==> src/rtl/cpu_control_unit.sv <==
// Fetch/decode/execute sequencer for the 4-bit CPU: owns PC, IR, ACC, B and the latched ALU flags.
// Latency: 4 cycles per instruction (FETCH, DECODE, EXEC, WB); HLT parks in HALT after EXEC.
// Backpressure: none; the instruction memory answers one cycle after imem_rd, and the ALU is combinational.
module cpu_control_unit #(
  parameter int              PC_W     = 4,
  parameter logic [PC_W-1:0] RESET_PC = '0
) (
  input  logic            clk,
  input  logic            rst_n,
  input  logic            start,
  output logic [PC_W-1:0] imem_addr,
  output logic            imem_rd,
  input  logic [7:0]      instr,
  output logic [3:0]      alu_a,
  output logic [3:0]      alu_b,
  output logic [3:0]      alu_opcode,
  output logic            alu_en,
  input  logic [3:0]      alu_result,
  input  logic            alu_z,
  input  logic            alu_n,
  input  logic            alu_c,
  input  logic            alu_v,
  output logic [3:0]      out_data,
  output logic            out_valid,
  output logic            halted,
  output logic [3:0]      acc
);

  typedef enum logic [2:0] {
    IDLE   = 3'd0,
    FETCH  = 3'd1,
    DECODE = 3'd2,
    EXEC   = 3'd3,
    WB     = 3'd4,
    HALT   = 3'd5
  } state_t;

  // Non-ALU opcodes; any opcode with bit 3 set goes to the ALU.
  localparam logic [3:0] OP_NOP = 4'b0000;
  localparam logic [3:0] OP_LDA = 4'b0001;
  localparam logic [3:0] OP_LDB = 4'b0010;
  localparam logic [3:0] OP_JMP = 4'b0011;
  localparam logic [3:0] OP_JZ  = 4'b0100;
  localparam logic [3:0] OP_JC  = 4'b0101;
  localparam logic [3:0] OP_OUT = 4'b0110;
  localparam logic [3:0] OP_HLT = 4'b0111;

  state_t          state;
  logic [PC_W-1:0] pc;
  logic [7:0]      ir;
  logic [3:0]      b_reg;
  // Latched flags, packed {Z, N, C, V}; only ALU instructions update them.
  logic [3:0]      flags;
  // Jump decision taken in EXEC and consumed by the PC update in WB.
  logic            take_jump;

  logic [3:0]      ir_op;
  logic [3:0]      ir_imm;
  logic [PC_W-1:0] jump_target;

  assign ir_op       = ir[7:4];
  assign ir_imm      = ir[3:0];
  assign jump_target = PC_W'(ir_imm);

  // The ALU operands are the architectural registers themselves, so they hold
  // their values whenever the ALU is not enabled.
  assign imem_addr  = pc;
  assign alu_a      = acc;
  assign alu_b      = b_reg;
  assign alu_opcode = ir_op;

  // Sequencer: state, architectural registers and registered strobes.
  always_ff @(posedge clk or negedge rst_n) begin
    if (!rst_n) begin
      state     <= IDLE;
      pc        <= RESET_PC;
      ir        <= '0;
      acc       <= '0;
      b_reg     <= '0;
      flags     <= '0;
      take_jump <= 1'b0;
      imem_rd   <= 1'b0;
      alu_en    <= 1'b0;
      out_data  <= '0;
      out_valid <= 1'b0;
      halted    <= 1'b0;
    end else begin
      // Strobes are single-cycle unless a transition below re-asserts them.
      imem_rd   <= 1'b0;
      alu_en    <= 1'b0;
      out_valid <= 1'b0;

      case (state)
        IDLE: begin
          if (start) begin
            state   <= FETCH;
            imem_rd <= 1'b1;
          end
        end

        FETCH: begin
          // Memory returns the word during DECODE.
          state <= DECODE;
        end

        DECODE: begin
          ir     <= instr;
          // ALU enable is registered so it is high for exactly the EXEC cycle.
          alu_en <= instr[7];
          state  <= EXEC;
        end

        EXEC: begin
          state     <= WB;
          take_jump <= 1'b0;
          if (ir_op[3]) begin
            acc   <= alu_result;
            flags <= {alu_z, alu_n, alu_c, alu_v};
          end else begin
            case (ir_op)
              OP_NOP: ;
              OP_LDA: acc   <= ir_imm;
              OP_LDB: b_reg <= ir_imm;
              OP_JMP: take_jump <= 1'b1;
              OP_JZ:  take_jump <= flags[3];
              OP_JC:  take_jump <= flags[1];
              OP_OUT: begin
                // Qualified output appears during WB only.
                out_data  <= acc;
                out_valid <= 1'b1;
              end
              OP_HLT: begin
                // PC stays on the HLT word; nothing advances from here.
                state  <= HALT;
                halted <= 1'b1;
              end
              default: ;
            endcase
          end
        end

        WB: begin
          if (take_jump) begin
            pc <= jump_target;
          end else begin
            pc <= pc + PC_W'(1);
          end
          take_jump <= 1'b0;
          state     <= FETCH;
          imem_rd   <= 1'b1;
        end

        HALT: begin
          // Frozen until reset; start is deliberately ignored.
          state <= HALT;
        end

        default: begin
          state <= IDLE;
        end
      endcase
    end
  end

endmodule

==> config.mk <==
export PLATFORM = ihp-sg13g2
export DESIGN_NAME = cpu_control_unit
export DESIGN_NICKNAME = d
export VERILOG_FILES = /design/src/rtl/cpu_control_unit.sv
export SDC_FILE = /design/constraint.sdc
export NUM_CORES = 1
export LEC_CHECK = 0
export ABC_AREA = 1
export BUFFER_PORTS_ARGS = -buffer_cell sg13g2_buf_2
export CORE_MARGIN = 22
export CORE_UTILIZATION = 42
export DETAILED_ROUTE_END_ITERATION = 10
export PLACE_DENSITY = 0.72
export SLEW_MARGIN = 0
export SYNTH_ARGS = -nofsm -noshare
export SYNTH_HDL_FRONTEND = slang
export SYNTH_SLANG_ARGS = --single-unit
==> constraint.sdc <==
create_clock -name clk -period 2.6 [get_ports clk]
set_input_delay 0.26 -clock clk [delete_from_list [all_inputs] [get_ports clk]]
set_output_delay 0.26 -clock clk [all_outputs]
set_load 0.005 [all_outputs]
==> reports/results.tsv, run 1 <==
stage	metric	value	unit
clock_tree	H-Tree Level Count	3	
floorplan	Die Ht	126	µm
synth	post-synthesis cell type count	18	
floorplan	Core Area	0.00652	mm²
sta	max-fanout violation count	0	
setup_path	Worst setup SP type	register	
global_routing	first-pass GRT wire length	8.09	mm
detailed_routing	drt first-iter violations	50	
clock_tree	worst-case clock buffer depth	2	
synth	Net Count, Synth	200	
setup_path	Worst path slowest cell	dfrbpq_1	
floorplan	Die ar.	0.0159	mm²
synth	Simple-Gate Fraction of Synth Area	24.6	%
sta	count of final setup violators	0	
power_and_ir_drop	Worst VDD drop	0.0119	V
setup_path	critical path arrival	1.10	ns
clock_tree	Worst-path clk slew	0.04	ns
synth	most frequent cells after synthesis	nand2_1 (41), dfrbpq_1 (34), nor2_1 (21)	
synth	Mapped Area	0.00284	mm²
setup_path	FF-to-FF End	alu_b[2]	
synth	Post-synth top flop	dfrbpq_1	
sta	TNS Setup	0	ns
detailed_routing	routed vias	1228	
status	status	complete, no violations	
worst_hold_path	hold depth	2	
run	Max-Cap Viols	0	
final_layout	Area Growth Syn to Fin	18.7	%
sta	worst relative slew slack	90.5	%
floorplan	I/O pins	47	
global_routing	Overall Global Routing Usage	4.82	%
detailed_routing	routed wl Metal3	2.25	mm
detailed_routing	antenna violation net count after detailed routing	0	
sta	fin crit share	38.6	%
floorplan	Initial Util	43.6	%
final_layout	layout cell share with drive strength beyond 1	25.0	%
worst_hold_path	WHS Endpoint	alu_en	
synth	#FFs+latches synth	34	
global_routing	grt ovf	0	
clock_tree	worst skew pair latency	0.22	ns
global_routing	antenna violations before repair	0	
synth	xor/xnor share of the synthesized area	0	%
setup_path	R2R depth	6	
synth	dominant cell type by area after synthesis	dfrbpq_1	
placement	port buffer count	44	
placement	pre-CTS setup slack	1.61	ns
sta	Setup Skew	0.00316	ns
sta	Hold Vio Cnt, Final	0	
setup_path	Worst path max stage delay	0.23	ns
sta	crit path time final	1.00	ns
placement	HPWL after DPL	4.07	mm
global_routing	largest net degree at the start of global routing	9	
floorplan	Die X	126	µm
clock_tree	CTS Hold Bufs	0	
clock_tree	Num CTS Buffers	9	
setup_path	CP Class	reg -> reg	
synth	synthesized instance count	181	
final_layout	Nets	251	
setup_path	peak fanout along the critical path	8	
synth	complex-gate fraction of the synthesized area	9.78	%
power_and_ir_drop	Cell Pwr Density	559	mW/mm²
clock_tree	Setup Buffers After CTS	0	
sta	max-slew violation count	0	
sta	worst setup margin	1.60	ns
setup_path	crit-path leading delay family	simple AND/OR/NAND/NOR gates	
detailed_routing	Vias/cell	5.20	
synth	Mean Syn Cell Area	15.7	µm²
clock_tree	CTS sink cnt	34	
setup_path	FF-to-FF setup slack	1.60	ns
detailed_routing	drt drc	0	
setup_path	CP cell instances	buf_1 -> inv_1 -> nand2_1 -> nor2_1 -> nand2_2 -> o21ai_1	
setup_path	Crit. path cell count	6	
floorplan	# Taps	0	
clock_tree	CTS tree	done	
detailed_routing	Routed WL	5.22	mm
detailed_routing	DRT Pass-1 Iters	4	
global_routing	vias in the first global route	1242	
synth	mux contribution to synthesized area	0	%
synth	count leader, synth	nand2_1	
floorplan	site row count	21	
setup_path	Buf/Inv on CP	2	
synth	top cell type's share of synthesized area	58.7	%
sta	RSZ-0062 raised after global routing	false	
synth	Synth warnings	1	
synth	share of the yosys chip area belonging to registers	58.7	%
sta	Least-Margin Pin Slew	0.238	ns
synth	synth top area cells	dfrbpq_1 (59%), nand2_1 (10%), nor2_1 (5.4%), a21oi_1 (4.8%), nand3_1 (4.8%)	
detailed_routing	Avg WL per Cell	22.1	µm
placement	gp weighted congestion	0.521	
worst_hold_path	Hold Path Origin	instr[7]	
clock_tree	Root Driver	buf_4	
setup_path	CP required	2.69	ns
final_layout	Ant. Diodes	0	
synth	main combinational cell family by area after synthesis	simple AND/OR/NAND/NOR gates	
detailed_routing	Metal2 Wirelength	2.96	mm
setup_path	Setup crit end kind	register	
detailed_routing	WL Metal4	8	µm
final_layout	number of fillers in the final layout	388	
worst_hold_path	path type of the worst min-delay path	in -> reg	
setup_path	R2R Path Start	ir[7]	
power_and_ir_drop	LEAKAGE	212	nW
sta	Fmax achieved	0.996	GHz
clock_tree	post-cts sizing count	0	
logic make-up after synthesis:
logic type             after synthesis
AO/OA/AOI/OAI                       30
buffers and inverters               29
flip-flops                          34
AND/OR/NAND/NOR                     88
metrics by stage:
| step | utilization, % | total power, mW | std cells | hold WS [ns] | instance area, µm² |
|---|---|---|---|---|---|
| after CTS | 51.7 | 1.91 | 236 | 0.189 | 3370 |
| after detailed placement | 49.2 | 1.65 | 221 | 0.275 | 3200 |
| after global routing | 51.7 | 2.01 | 236 | 0.175 | 3370 |
| final | 51.7 | 1.88 | 236 | 0.197 | 3370 |
| after global placement | 49.2 | 1.63 | 221 | 0.272 | 3200 |
| after floorplan | - | 1.42 | 181 | 0.271 | 2840 |
layer usage:
layer / track usage, % / part of all wire [%] / up-vias
Metal5: 0 / 0 / -
Metal3: 7.88 / 43 / 6
Metal2: 11.9 / 57 / 507
Metal1: - / - / 715
Metal4: 0 / 0.15 / 0
layout make-up:
type | instances | area (µm²) | share of cell area (%)
clock buffers | 9 | 131 | 3.88
clock inverters | 6 | 32.7 | 0.970
inverters | 17 | 105 | 3.12
multi-input cells | 118 | 976 | 29.0
flip-flops and latches | 34 | 1670 | 49.5
repair buffers | 52 | 457 | 13.6
cells in the final DEF (no fill, tap or decap), drive strengths merged:
master / synthesis / routed
o21ai: 13 / 13
nor2b: 2 / 2
nor4: 2 / 2
buf: 12 / 61
a21oi: 15 / 15
a22oi: 1 / 1
inv: 17 / 23
dfrbpq: 34 / 34
a21o: 1 / 1
nand2: 43 / 43
nor3: 1 / 1
nand2b: 1 / 1
nand3: 15 / 15
nor2: 24 / 24
flip-flops by register name, indices dropped and copies added (netlist names):
signal     cells
acc            4
alu_b          4
alu_en         1
flags          2
halted         1
imem_addr      4
imem_rd        1
ir             8
out_data       4
out_valid      1
state          3
take_jump      1
power breakdown:
part / internal [mW] / total, mW / switching (mW)
Clock: 0.133 / 0.255 / 0.121
Combinational: 0.220 / 0.503 / 0.283
Sequential: 1.01 / 1.12 / 0.110
Total: 1.37 / 1.88 / 0.513
how the worst max path moves through the flow:
stage	slack (ns)	start	end
floorplan	1.78	state[2]	out_data[0]
global placement	1.61	rst_n	out_data[2]
detailed placement	1.61	rst_n	out_data[2]
CTS	1.59	ir[7]	alu_b[2]
global route	1.50	state[2]	out_data[1]
finish	1.60	ir[7]	alu_b[2]
Power figures use the tool's default switching activity.
==> inputs of run 2 (changes only) <==
--- a/config.mk
+++ b/config.mk
@@ -10,7 +10,7 @@
 export CORE_MARGIN = 22
 export CORE_UTILIZATION = 42
 export DETAILED_ROUTE_END_ITERATION = 10
-export PLACE_DENSITY = 0.72
+export PLACE_DENSITY = 0.75
 export SLEW_MARGIN = 0
 export SYNTH_ARGS = -nofsm -noshare
 export SYNTH_HDL_FRONTEND = slang
==> constraint.sdc (replaced) <==
create_clock -name clk -period 0.8 [get_ports clk]
set_input_delay 0.08 -clock clk [delete_from_list [all_inputs] [get_ports clk]]
set_output_delay 0.08 -clock clk [all_outputs]
set_load 0.005 [all_outputs]
==> reports/results.tsv, run 2 (synthesis gave the netlist of run 1 again) <==
stage	metric	value	unit	change
status	status	complete, but fails checks		
status	violated checks	setup timing		
detailed_routing	routed vias	1454		+18%
global_routing	first-pass GRT wire length	8.91	mm	+10%
floorplan	site row count	21		unchanged
clock_tree	worst skew pair latency	0.22	ns	about the same
global_routing	largest net degree at the start of global routing	9		unchanged
final_layout	Area Growth Syn to Fin	35.9	%	
setup_path	CP cell instances	buf_2 -> buf_8 -> nand3_1 -> buf_4 -> a21oi_2 -> nor2_2 -> nor2_2		
clock_tree	Num CTS Buffers	9		unchanged
detailed_routing	drt first-iter violations	103		+110%
final_layout	Nets	287		+14%
sta	Least-Margin Pin Slew	0.187	ns	-0.0507 ns
final_layout	post-layout instance area	0.00386	mm²	+15%
sta	Final Hold Slack	0.0164	ns	-0.181 ns
worst_hold_path	WHS Endpoint	alu_en		
setup_path	CP required	0.91	ns	-1.78 ns
global_routing	antenna violations before repair	0		unchanged
setup_path	peak fanout along the critical path	6		-2
sta	max-fanout violation count	0		unchanged
global_routing	Overall Global Routing Usage	5.22	%	+0.40 points
floorplan	# Taps	0		unchanged
power_and_ir_drop	Cell Pwr Density	1790	mW/mm²	+220%
sta	Hold Vio Cnt, Final	0		unchanged
setup_path	CP dominant cell by count	nor2_2		
placement	HPWL after DPL	4.44	mm	+9.0%
sta	crit path time final	0.856	ns	-0.148 ns
placement	placed cell areas	0.00343	mm²	+6.9%
final_layout	layout cell share with drive strength beyond 1	38.2	%	+13 points
worst_hold_path	path type of the worst min-delay path	in -> reg		
final_layout	most flop-heavy register	ir		
clock_tree	H-Tree Level Count	3		unchanged
worst_hold_path	hold depth	2		unchanged
final_layout	Ant. Diodes	0		unchanged
setup_path	Worst path slowest cell	dfrbpq_2		
power_and_ir_drop	LEAKAGE	192	nW	-9.7%
sta	max-slew violation count	0		unchanged
power_and_ir_drop	Final Power	6.89	mW	+270%
detailed_routing	Routed WL	5.93	mm	+13%
setup_path	Worst setup SP type	register		
sta	fin crit share	107	%	+68 points
placement	gp weighted congestion	0.526		+1.1%
setup_path	critical path arrival	0.96	ns	-0.14 ns
placement	port buffer count	44		unchanged
setup_path	FF-to-FF End	imem_addr[3]		
power_and_ir_drop	Worst VDD drop	0.0159	V	+34%
floorplan	Die X	126	µm	unchanged
clock_tree	Root Driver	buf_4		
final_layout	most frequent cells in the layout	buf_2 (51), nand2_1 (37), dfrbpq_1 (29)		
floorplan	Die ar.	0.0159	mm²	unchanged
setup_path	Crit. path cell count	7		+1
setup_path	CP Class	reg -> reg		
setup_path	crit-path leading delay family	buffers and inverters		
worst_hold_path	Hold Path Origin	instr[7]		
global_routing	vias in the first global route	1397		+12%
floorplan	Initial Util	43.6	%	unchanged
floorplan	Die Ht	126	µm	unchanged
setup_path	Buf/Inv on CP	3		+1
detailed_routing	Vias/cell	5.35		+2.7%
sta	Setup Skew	0.00474	ns	+0.00157 ns
detailed_routing	drt drc	0		unchanged
setup_path	Setup crit end kind	register		
sta	count of final setup violators	15		+15
floorplan	I/O pins	47		unchanged
sta	worst setup margin	-0.0556	ns	-1.65 ns
global_routing	grt ovf	0		unchanged
detailed_routing	antenna violation net count after detailed routing	0		unchanged
clock_tree	CTS sink cnt	34		unchanged
floorplan	Core Area	0.00652	mm²	unchanged
setup_path	R2R depth	7		+1
sta	RSZ-0062 raised after global routing	true		
sta	worst relative slew slack	92.5	%	+2.0 points
sta	Fmax achieved	1.17	GHz	+17%
final_layout	flip-flop count of the largest register after layout	8		unchanged
clock_tree	Worst-path clk slew	0.04	ns	about the same
run	Max-Cap Viols	0		unchanged
clock_tree	CTS tree	done		
detailed_routing	DRT Pass-1 Iters	4		unchanged
final_layout	commonest non-fill, non-tap cell in the layout	buf_2		
setup_path	FF-to-FF setup slack	-0.06	ns	-1.65 ns
setup_path	R2R Path Start	state[2]		
clock_tree	worst-case clock buffer depth	2		unchanged
detailed_routing	Avg WL per Cell	21.8	µm	-1.5%
setup_path	Worst path max stage delay	0.22	ns	about the same
final_layout	post-layout util	59.2	%	+7.5 points
-- run 2: layout make-up --
class	instances	area, µm²
clock buffer	9	131
clock inverter	6	32.7
fill	348	2660
inverter	17	111
multi-input combinational	118	1060
sequential	34	1670
timing repair buffer	88	851
-- run 2: layer usage --
| metal | global-route usage [%] | routed length, µm | part of all wire [%] |
|---|---|---|---|
| Metal3 | 8.01 | 2510 | 42 |
| Metal5 | 0 | 0 | 0 |
| Metal4 | 0 | 182 | 3.1 |
| Metal2 | 13.6 | 3230 | 55 |
-- run 2: power by group --
| part | internal, mW | switching, mW |
|---|---|---|
| Combinational | 1.20 | 1.17 |
| Sequential | 3.32 | 0.350 |
| Clock | 0.434 | 0.412 |
-- run 2: how the worst max path moves through the flow --
| stage | end | startpoint | slack [ns] |
|---|---|---|---|
| 4_1_cts | alu_b[3] | state[2] | -0.03 |
| 3_5_place_dp | flags[3] | state[0] | -0.06 |
| 5_1_grt | imem_addr[3] | state[2] | -0.09 |
| 6_report | imem_addr[3] | state[2] | -0.06 |
| 2_1_floorplan | out_data[0] | state[2] | 0.01 |
| 3_3_place_gp | out_data[0] | state[0] | -0.04 |
-- run 2: timing repair --
item | in CTS | in global routing
hold buffers | 0 | 0
pin swaps | 4 | 6
endpoints found under the setup margin | 24 | 32
gates resized for setup | 19 | 23
setup buffers | 6 | 5
-- run 2: per-stage QoR --
stage | TNS (ns) | cells | worst slack (ns)
3_5_place_dp | -0.640 | 246 | -0.0577
4_1_cts | -0.340 | 267 | -0.0328
5_1_grt | -1.64 | 272 | -0.0937
2_1_floorplan | 0 | 181 | 0.00998
3_3_place_gp | -0.280 | 246 | -0.0391
6_report | -0.320 | 272 | -0.0556
==> inputs of run 3 (changes only) <==
--- a/config.mk
+++ b/config.mk
@@ -10,7 +10,8 @@
 export CORE_MARGIN = 22
 export CORE_UTILIZATION = 42
 export DETAILED_ROUTE_END_ITERATION = 10
-export PLACE_DENSITY = 0.75
+export MAX_ROUTING_LAYER = Metal4
+export PLACE_DENSITY = 0.77
 export SLEW_MARGIN = 0
 export SYNTH_ARGS = -nofsm -noshare
 export SYNTH_HDL_FRONTEND = slang
==> reports/results.tsv, run 3 (synthesis gave the netlist of run 1 again) <==
stage	metric	value	unit	change
floorplan	Die Ht	126	µm	unchanged
floorplan	# Taps	0		unchanged
worst_hold_path	path type of the worst min-delay path	in -> reg		
run	Max-Cap Viols	0		unchanged
clock_tree	Num CTS Buffers	9		unchanged
power_and_ir_drop	sequential share of power	53.0	%	-0.3 points
global_routing	grt ovf	0		unchanged
power_and_ir_drop	Cell Pwr Density	1780	mW/mm²	-0.22%
detailed_routing	drt first-iter violations	75		-27%
global_routing	largest net degree at the start of global routing	9		unchanged
sta	worst relative slew slack	94.3	%	+1.8 points
final_layout	post-layout util	59.4	%	+0.22 points
setup_path	CP Class	reg -> reg		
final_layout	Area Growth Syn to Fin	36.4	%	
sta	worst setup margin	-0.0897	ns	-0.0340 ns
global_routing	Overall Global Routing Usage	7.55	%	+2.3 points
detailed_routing	DRT Pass-1 Iters	4		unchanged
detailed_routing	antenna violation net count after detailed routing	0		unchanged
setup_path	CP required	0.91	ns	about the same
final_layout	layout cell share with drive strength beyond 1	40.1	%	+1.9 points
setup_path	peak fanout along the critical path	3		-3
sta	fin crit share	111	%	+4.3 points
setup_path	CP cell instances	inv_8 -> nand3_1 -> buf_1 -> buf_2 -> buf_8 -> nor2_2 -> a21oi_2		
sta	Setup Skew	0.00245	ns	-0.00229 ns
sta	Hold Vio Cnt, Final	0		unchanged
floorplan	Core Area	0.00652	mm²	unchanged
placement	pre-CTS setup slack	-0.0506	ns	+0.00705 ns
detailed_routing	Vias/cell	5.16		-3.4%
power_and_ir_drop	P_int	4.94	mW	-0.40%
sta	crit path time final	0.890	ns	+0.0340 ns
final_layout	Ant. Diodes	0		unchanged
status	violated checks	setup timing		
sta	max-fanout violation count	0		unchanged
final_layout	flip-flop count of the largest register after layout	8		unchanged
setup_path	Setup crit end kind	register		
setup_path	critical path arrival	1.00	ns	+0.04 ns
setup_path	crit-path leading delay family	buffers and inverters		
final_layout	most flop-heavy register	ir		
floorplan	site row count	21		unchanged
sta	RSZ-0062 raised after global routing	true		
power_and_ir_drop	Sw Share	28.4	%	+0.40 points
sta	max-slew violation count	0		unchanged
floorplan	Die ar.	0.0159	mm²	unchanged
final_layout	commonest non-fill, non-tap cell in the layout	buf_2		
clock_tree	CTS tree	done		
placement	dpl cells	239		-2.8%
power_and_ir_drop	clock share of power	12.1	%	-0.2 points
placement	HPWL after DPL	4.37	mm	-1.5%
clock_tree	worst skew pair latency	0.23	ns	about the same
sta	Least-Margin Pin Slew	0.142	ns	-0.0453 ns
final_layout	most frequent cells in the layout	buf_2 (54), nand2_1 (35), dfrbpq_1 (32)		
power_and_ir_drop	Worst VDD drop	0.0108	V	-32%
setup_path	Buf/Inv on CP	4		+1
global_routing	antenna violations before repair	0		unchanged
power_and_ir_drop	LEAKAGE	187	nW	-2.7%
clock_tree	worst-case clock buffer depth	2		unchanged
global_routing	first-pass GRT wire length	9.09	mm	+1.9%
clock_tree	Worst-path clk slew	0.04	ns	about the same
final_layout	Non-Filler Instances	269		-1.1%
floorplan	Initial Util	43.6	%	unchanged
setup_path	Worst path max stage delay	0.22	ns	about the same
sta	count of final setup violators	24		+9
floorplan	Die X	126	µm	unchanged
setup_path	Worst path slowest cell	dfrbpq_2		
clock_tree	H-Tree Level Count	3		unchanged
power_and_ir_drop	P_sw	1.96	mW	+1.6%
detailed_routing	routed vias	1389		-4.5%
placement	gp weighted congestion	0.641		+22%
final_layout	Nets	284		-1.0%
final_layout	post-layout instance area	0.00387	mm²	+0.38%
floorplan	I/O pins	47		unchanged
detailed_routing	Avg WL per Cell	22.2	µm	+1.9%
detailed_routing	drt drc	0		unchanged
detailed_routing	Routed WL	5.97	mm	+0.74%
clock_tree	Root Driver	buf_4		
setup_path	Worst setup SP type	register		
global_routing	vias in the first global route	1398		+0.072%
status	status	complete, but fails checks		
power_and_ir_drop	part of the power in combinational logic	34.9	%	+0.4 points
clock_tree	CTS sink cnt	34		unchanged
placement	placed cell areas	0.00338	mm²	-1.4%
sta	Fmax achieved	1.12	GHz	-3.8%
placement	port buffer count	44		unchanged
-- run 3: cell count changes in the layout (fill, tap and decap cells not counted), sizes merged --
cell / delta
buf: -5
dlygate4sd3: +2
-- run 3: per-stage QoR --
step	hold slack, ns	setup TNS [ns]	power [mW]
after floorplan	0.177	0	4.63
after global placement	0.246	-0.295	5.54
after detailed placement	0.252	-0.552	5.62
after CTS	0.0114	-0.373	6.58
after global routing	0.0108	-2.87	7.37
final	0.0252	-0.808	6.90
-- run 3: cell type report --
| class | instances | area [µm²] |
|---|---|---|
| clock buffers | 9 | 131 |
| flip-flops and latches | 34 | 1670 |
| inverters | 17 | 114 |
| multi-input cells | 118 | 1090 |
| clock inverters | 6 | 32.7 |
| fillers | 369 | 2640 |
| repair buffers | 85 | 836 |
-- run 3: timing repair --
item | 4_1_cts | 5_1_grt
gates resized for setup | 11 | 35
hold buffers | 0 | 2
hold endpoints to repair | 0 | 2
pin swaps | 4 | 12
gates cloned | 0 | 0
endpoints found under the setup margin | 24 | 34
setup buffers | 5 | 8
-- run 3: metal layers --
layer   track usage [%]  vias to the layer above  wire, µm
Metal1                -                      779         -
Metal2             14.2                      585      3260
Metal3             8.21                       25      2560
Metal4                0                        0       151
Metal5                -                        -         0
-- run 3: worst paths after layout --
check,from,end,slack (ns),cells after the start
min reg2reg,out_data[2],out_data[2],0.29,2
min in group asynchronous,rst_n,take_jump,0.10,1
min,instr[3],ir[3],0.03,3
max,state[2],take_jump,-0.09,7
max reg2reg,state[2],take_jump,-0.09,7
max in group asynchronous,rst_n,ir[7],0.49,2
-- run 3: power groups by stage --
stage | clock, mW | combinational, mW | sequential, mW
2_1_floorplan | 0 | 1.04 | 3.59
3_3_place_gp | 0 | 1.90 | 3.64
3_5_place_dp | 0 | 1.97 | 3.65
4_1_cts | 0.857 | 2.07 | 3.65
5_1_grt | 0.941 | 2.69 | 3.74
6_report | 0.838 | 2.41 | 3.65
-- run 3: worst register-to-register path, delay by kind of cell (launching register included) --
family	cells	stage delay (ns)
AOI/OAI and AO/OA	1	0.06
buffers and inverters	4	0.31
DFF	1	0.22
and+or+nand+nor	2	0.18
